### src/rtl/lif_neuron_if.sv
// Signal bundle between the ECG encoder side and the LIF neuron.
// No backpressure: spike_i is a level, cfg_load_i a one-cycle strobe, and the outputs are valid every cycle.
interface lif_neuron_if #(
    parameter int WIDTH = 16
);
    logic             spike_i;
    logic [WIDTH-1:0] weight_i;
    logic [WIDTH-1:0] vth_i;
    logic             cfg_load_i;
    logic             spike_o;
    logic [WIDTH-1:0] vmem_o;
    logic             refractory_o;
    logic [1:0]       state;

    modport master (
        output spike_i, weight_i, vth_i, cfg_load_i,
        input  spike_o, vmem_o, refractory_o, state
    );

    modport slave (
        input  spike_i, weight_i, vth_i, cfg_load_i,
        output spike_o, vmem_o, refractory_o, state
    );
endinterface

### src/rtl/lif_neuron.sv
// Leaky integrate-and-fire neuron: integrates a weight on each rising spike edge,
// leaks on a divided tick, fires at threshold, then sits out a refractory period.
module lif_neuron #(
    parameter int WIDTH          = 16,
    parameter int TICK_DIV       = 1200000,
    parameter int LEAK_SHIFT     = 3,
    parameter int REFRACT_TICKS  = 4,
    parameter int DEFAULT_WEIGHT = 20,
    parameter int DEFAULT_VTH    = 100
) (
    input logic         clk_i,
    input logic         rst_i,
    lif_neuron_if.slave nrn
);
    typedef enum logic [1:0] {
        ST_INTEGRATE  = 2'd0,
        ST_REFRACTORY = 2'd1
    } state_t;

    localparam int CNT_W = (TICK_DIV > 1) ? $clog2(TICK_DIV) : 1;
    localparam int RC_W  = (REFRACT_TICKS > 0) ? $clog2(REFRACT_TICKS + 1) : 1;

    localparam logic [CNT_W-1:0] TICK_LAST = CNT_W'(TICK_DIV - 1);
    localparam logic [RC_W-1:0]  RC_LOAD   = RC_W'(REFRACT_TICKS);
    localparam logic [RC_W-1:0]  RC_ONE    = RC_W'(1);
    localparam logic [WIDTH-1:0] VMAX      = '1;
    localparam logic [WIDTH-1:0] VTH_MIN   = WIDTH'(1);

    state_t           state_q, state_nxt;
    logic [WIDTH-1:0] vmem_q, vmem_nxt;
    logic             fire_q, fire_nxt;
    logic [RC_W-1:0]  rcnt_q, rcnt_nxt;
    logic [CNT_W-1:0] tick_cnt_q;
    logic             spike_prev_q;
    logic [WIDTH-1:0] weight_q, vth_q;

    logic             tick;
    logic             evt;
    logic [WIDTH-1:0] leaked;
    logic [WIDTH:0]   sum;
    logic [WIDTH-1:0] v_int;
    logic [WIDTH-1:0] vth_eff;

    assign tick = (tick_cnt_q == TICK_LAST);
    assign evt  = nrn.spike_i & ~spike_prev_q;

    // Leak before add when tick and event coincide; add is one bit wider so it can clamp.
    assign leaked  = tick ? (vmem_q - (vmem_q >> LEAK_SHIFT)) : vmem_q;
    assign sum     = {1'b0, leaked} + {1'b0, weight_q};
    assign v_int   = evt ? (sum[WIDTH] ? VMAX : sum[WIDTH-1:0]) : leaked;
    assign vth_eff = (vth_q == '0) ? VTH_MIN : vth_q;

    always_ff @(posedge clk_i) begin
        if (!rst_i) begin
            state_q      <= ST_INTEGRATE;
            vmem_q       <= '0;
            fire_q       <= 1'b0;
            rcnt_q       <= '0;
            tick_cnt_q   <= '0;
            spike_prev_q <= 1'b0;
            weight_q     <= WIDTH'(DEFAULT_WEIGHT);
            vth_q        <= WIDTH'(DEFAULT_VTH);
        end else begin
            state_q      <= state_nxt;
            vmem_q       <= vmem_nxt;
            fire_q       <= fire_nxt;
            rcnt_q       <= rcnt_nxt;
            tick_cnt_q   <= tick ? '0 : tick_cnt_q + CNT_W'(1);
            spike_prev_q <= nrn.spike_i;
            if (nrn.cfg_load_i) begin
                weight_q <= nrn.weight_i;
                vth_q    <= nrn.vth_i;
            end
        end
    end

    always_comb begin
        state_nxt = state_q;
        vmem_nxt  = vmem_q;
        fire_nxt  = 1'b0;
        rcnt_nxt  = rcnt_q;
        case (state_q)
            ST_INTEGRATE: begin
                if (v_int >= vth_eff) begin
                    vmem_nxt = '0;
                    fire_nxt = 1'b1;
                    if (REFRACT_TICKS > 0) begin
                        state_nxt = ST_REFRACTORY;
                        rcnt_nxt  = RC_LOAD;
                    end
                end else begin
                    vmem_nxt = v_int;
                end
            end
            ST_REFRACTORY: begin
                // Events arriving here are dropped, not deferred.
                vmem_nxt = '0;
                if (tick) begin
                    if (rcnt_q <= RC_ONE) begin
                        state_nxt = ST_INTEGRATE;
                        rcnt_nxt  = '0;
                    end else begin
                        rcnt_nxt = rcnt_q - RC_ONE;
                    end
                end
            end
            default: begin
                state_nxt = ST_INTEGRATE;
                vmem_nxt  = '0;
                rcnt_nxt  = '0;
            end
        endcase
    end

    always_comb begin
        nrn.spike_o      = fire_q;
        nrn.vmem_o       = vmem_q;
        nrn.refractory_o = (state_q == ST_REFRACTORY);
        nrn.state        = state_q;
    end
endmodule

### src/flat_wrapper.sv
// flat-port wrapper written by rule: the top's interface ports become plain ports
module lif_neuron_flat 
#(
    parameter int WIDTH          = 16,
    parameter int TICK_DIV       = 1200000,
    parameter int LEAK_SHIFT     = 3,
    parameter int REFRACT_TICKS  = 4,
    parameter int DEFAULT_WEIGHT = 20,
    parameter int DEFAULT_VTH    = 100
)
  (clk_i, rst_i, nrn_spike_i, nrn_weight_i, nrn_vth_i, nrn_cfg_load_i, nrn_spike_o, nrn_vmem_o, nrn_refractory_o, nrn_state);
  lif_neuron_if #(.WIDTH(WIDTH)) nrn_i ();
  input logic clk_i;
  input logic rst_i;
  input wire logic [$bits(nrn_i.spike_i)-1:0] nrn_spike_i;
  input wire logic [$bits(nrn_i.weight_i)-1:0] nrn_weight_i;
  input wire logic [$bits(nrn_i.vth_i)-1:0] nrn_vth_i;
  input wire logic [$bits(nrn_i.cfg_load_i)-1:0] nrn_cfg_load_i;
  output wire logic [$bits(nrn_i.spike_o)-1:0] nrn_spike_o;
  output wire logic [$bits(nrn_i.vmem_o)-1:0] nrn_vmem_o;
  output wire logic [$bits(nrn_i.refractory_o)-1:0] nrn_refractory_o;
  output wire logic [$bits(nrn_i.state)-1:0] nrn_state;
  assign nrn_i.spike_i = nrn_spike_i;
  assign nrn_i.weight_i = nrn_weight_i;
  assign nrn_i.vth_i = nrn_vth_i;
  assign nrn_i.cfg_load_i = nrn_cfg_load_i;
  assign nrn_spike_o = nrn_i.spike_o;
  assign nrn_vmem_o = nrn_i.vmem_o;
  assign nrn_refractory_o = nrn_i.refractory_o;
  assign nrn_state = nrn_i.state;
  lif_neuron #(.WIDTH(WIDTH), .TICK_DIV(TICK_DIV), .LEAK_SHIFT(LEAK_SHIFT), .REFRACT_TICKS(REFRACT_TICKS), .DEFAULT_WEIGHT(DEFAULT_WEIGHT), .DEFAULT_VTH(DEFAULT_VTH)) u_core (.clk_i(clk_i), .rst_i(rst_i), .nrn(nrn_i));
endmodule
### config.mk
export PLATFORM = asap7
export DESIGN_NAME = lif_neuron_flat
export DESIGN_NICKNAME = d
export VERILOG_FILES = /design/src/rtl/lif_neuron_if.sv /design/src/rtl/lif_neuron.sv /design/src/flat_wrapper.sv
export SDC_FILE = /design/constraint.sdc
export NUM_CORES = 1
export LEC_CHECK = 0
export BUFFER_PORTS_ARGS = -buffer_cell BUFx2_ASAP7_75t_R
export CAP_MARGIN = 20
export CELL_PAD_IN_SITES_DETAIL_PLACEMENT = 0
export CELL_PAD_IN_SITES_GLOBAL_PLACEMENT = 1
export CORE_MARGIN = 1.2
export CORE_UTILIZATION = 27
export CORNER = BC
export DETAILED_ROUTE_END_ITERATION = 12
export PLACE_DENSITY_LB_ADDON = 0.1
export SYNTH_ARGS = -nofsm -noshare
export SYNTH_HDL_FRONTEND = slang
export SYNTH_SLANG_ARGS = --single-unit
### constraint.sdc
# times in ps, capacitances in fF
create_clock -name clk_i -period 1325 [get_ports clk_i]
set_clock_uncertainty 15 [all_clocks]
set_input_delay 132.5 -clock clk_i [delete_from_list [all_inputs] [get_ports clk_i]]
set_output_delay 132.5 -clock clk_i [all_outputs]
set_load 3 [all_outputs]
==> metrics.csv <==
stage;metric;value;unit
yosys;ys_warn_count;1;
cts;cts_setup_buffers;0;
yosys;syn_area;102;um2
cts;cts_sinks;75;
finish;multi_input_area;73.7;um2
yosys;synth_xor_area_share;7.58;%
worst_setup_path;start_kind;register;
worst_setup_path;reg2regPathDepth;25;
worst_setup_path;critPathMostFrequentCell;AO21x1;
worst_setup_path;crit_type;reg2reg;
yosys;syn_inst;832;
yosys;yosysMostFrequentCell;NAND2x1;
die;die_y;21.8;um
finish;drive_gt1_share;40.1;%
yosys;yosysSeqAreaShare;21.4;%
drt;wl_per_cell;2.81;um
sta;setup_viol;0;
drt;drt_iter0_drc;150;
yosys;ys_top_cells_by_area;DFFHQNx1 21%, NAND2x1 7.6%, XNOR2x2 6.0%;
power_and_ir_drop;ir_drop;0.000511;V
cts;clkTransAtPathRegs;18;ps
flow_run;drv_cap;0;
worst_setup_path;cp.required;1348;ps
sta;setup_slack;571;ps
die;ios;56;
hold_path;whs_path_depth;2;
hold_path;min_to;u_core.tick_cnt_q[4];
hold_path;hp-class;reg2reg;
finish;syn_to_final_growth;5.45;%
finish;register_area;21.9;um2
yosys;ys_types;60;
yosys;synth_commonest_cells;89 x NAND2x1, 75 x DFFHQNx1, 55 x AND3x1, 52 x AND2x2, 50 x OA211x2;
yosys;ys_seq_elements;75;
place;hpwlAfterDp;2230;um
drt;drc;0;
drt;dr_total_vias;7909;
cts;cts_resized;0;
place;portBuffers;54;
worst_setup_path;critPathTopFamily;simple AND/OR/NAND/NOR gates;
worst_setup_path;cpPeakStageDelay;72;ps
grt;grt_pass1_wl;4170;um
worst_setup_path;timing.rr.end;u_core.nrn.vmem_o[14];
grt;grt_max_degree;65;
hold_path;hp-start;u_core.tick_cnt_q[4];
place;place_ws;574;ps
yosys;synth_compound_area_share;28.5;%
die;die_area;477;um2
yosys;async_reset_ff_share;0;%
cts;clkLatencyLatePin;51;ps
worst_setup_path;cp_max_fo;21;
yosys;ys.flop_type;DFFHQNx1;
worst_setup_path;arrival;777;ps
sta;fin_crit;754;ps
grt;grt_usage;7.00;%
worst_setup_path;cp-end-kind;register;
cts;cts.path.max_buffers;2;
yosys;synth_comb_area_leader;simple AND/OR/NAND/NOR gates;
yosys;yosysTopAreaCell;DFFHQNx1;
drt;first_pass_iters;3;
sta;slew_headroom;33.1;%
die;die_w;21.8;um
power_and_ir_drop;p_leak;71.4;nW
sta;finalHoldViolCount;0;
yosys;synthSimpleGateAreaFrac;34.3;%
cts;cts_buffers;9;
die;coreArea;372;um2
cts;htree_levels;3;
yosys;avgSynthCellArea;0.123;um2
outcome;status;complete, no violations;
yosys;syn-num-nets;871;
power_and_ir_drop;power.density;2740;nW/um2
worst_setup_path;critPathBufInv;1;
sta;tns;0;ps
worst_setup_path;reg2reg_setup_slack;571;ps
sta;finalCritPeriodShare;56.9;%
worst_setup_path;slowest_stage;AND3x1;
finish;nets;890;
grt;grt_overflow;0;
drt;via_per_inst;7.93;
cts;cts_hold_buffers;0;
sta;grt_setup_unrepaired;no;
die;start_util;27.5;%
worst_setup_path;r2r-start;u_core.tick_cnt_q[0];
cts;cts-root-buf;BUFx4;
drt;ant_nets;0;
grt;grt_pass1_vias;7188;
drt;finalWirelength;2800;um
die;row_count;71;
finish;diodes;0;
yosys;synth_adder_area_share;1.76;%
yosys;synth_top_area_share;21.4;%
place;gp_congestion;0.572;
sta;maxSlewViolCount;0;
sta;tightest_slew;214;ps
sta;fmax;1330;MHz
cts;cts_tree;built;
finish;fillers;1796;
## layout make-up
class | instances | share of cell area (%)
Multi-Input combinational cell | 659 | 68.4
Clock buffer | 12 | 1.29
Sequential cell | 75 | 20.3
Clock inverter | 3 | 0.230
Tap cell | 142 | 3.84
Inverter | 51 | 2.19
Timing Repair Buffer | 54 | 3.66
Tie cell | 1 | 0.0406
## cell families (layout without fill, tap and decap cells)
family	after synthesis	in the layout
AOI/OAI and AO/OA	233	233
xor gates and xnor gates	48	48
adders and majority gates	12	12
buffers and inverters	97	120
DFF	75	75
other	1	1
and+or+nand+nor	366	366
## worst min-delay path, stage by stage, from the launching register on
cell      delay (ps)
DFFHQNx1          40
NAND2x1            7
AND3x1            12
## metrics by stage
stage / hold WS, ps / total power [mW] / instance area, um2 / util (%) / instances
4_1_cts: 30.5 / 0.298 / 108 / 29.0 / 997
3_3_place_gp: 30.1 / 0.241 / 106 / 28.5 / 982
3_5_place_dp: 30.1 / 0.240 / 106 / 28.5 / 982
5_1_grt: 32.4 / 0.307 / 108 / 29.0 / 997
2_1_floorplan: 28.8 / 0.224 / 102 / - / 832
6_report: 30.5 / 0.295 / 108 / 29.0 / 997
## power breakdown
part           leakage (nW)  switching [mW]  internal (mW)
logic                  58.1          0.0702         0.0632
registers              12.0          0.0112         0.0917
clock network          1.27          0.0326         0.0262
## registers in the layout, indices dropped and copies added (netlist names)
| signal | flops |
|---|---|
| u_core.rcnt_q | 3 |
| u_core.nrn.vmem_o | 16 |
| u_core.vth_q | 16 |
| u_core.tick_cnt_q | 21 |
| u_core.nrn.state | 1 |
| u_core.spike_prev_q | 1 |
| u_core.nrn.spike_o | 1 |
| u_core.weight_q | 16 |
## cell usage in the layout (no fill, tap or decap), types with 10 or more instances in the layout
cell      netlist  routed
XNOR2x2        38      38
NOR2x1         25      25
INVx1          44      43
AOI21x1        19      19
OA211x2        50      50
AO221x1        13      13
OR3x1          28      28
OR4x1          15      15
AND4x1         12      12
AO22x1         10      10
OA21x2         27      27
NAND2x1        89      89
BUFx2          32      54
OR2x2          23      23
AND2x2         52      52
AND3x1         55      55
OAI21x1        21      21
AO21x1         39      39
DFFHQNx1       75      75
AND5x1         12      12
## per-layer routing
layer | vias to the layer above | wire (um) | share of wire (%) | GRT usage [%]
M1 | 3077 | - | - | -
M2 | 4471 | 1230 | 44 | 16.4
M3 | 295 | 1400 | 50 | 14.5
M4 | 64 | 110 | 3.9 | 1.31
M5 | 2 | 62 | 2.2 | 1.62
M6 | 0 | 0 | 0 | 0
M7 | - | 0 | 0 | 0
## how the worst max path moves through the flow
stage	end	slack, ps	cells past startpoint	start
finish	u_core.nrn.vmem_o[14]	571	25	u_core.tick_cnt_q[0]
global route	u_core.nrn.vmem_o[14]	545	25	u_core.tick_cnt_q[0]
CTS	u_core.nrn.vmem_o[14]	567	25	u_core.tick_cnt_q[0]
detailed placement	u_core.nrn.vmem_o[14]	574	25	u_core.tick_cnt_q[0]
global placement	u_core.nrn.vmem_o[14]	581	25	u_core.tick_cnt_q[0]
floorplan	u_core.nrn.vmem_o[14]	677	28	u_core.tick_cnt_q[7]
Note: power is estimated with default switching activity, not from simulation.
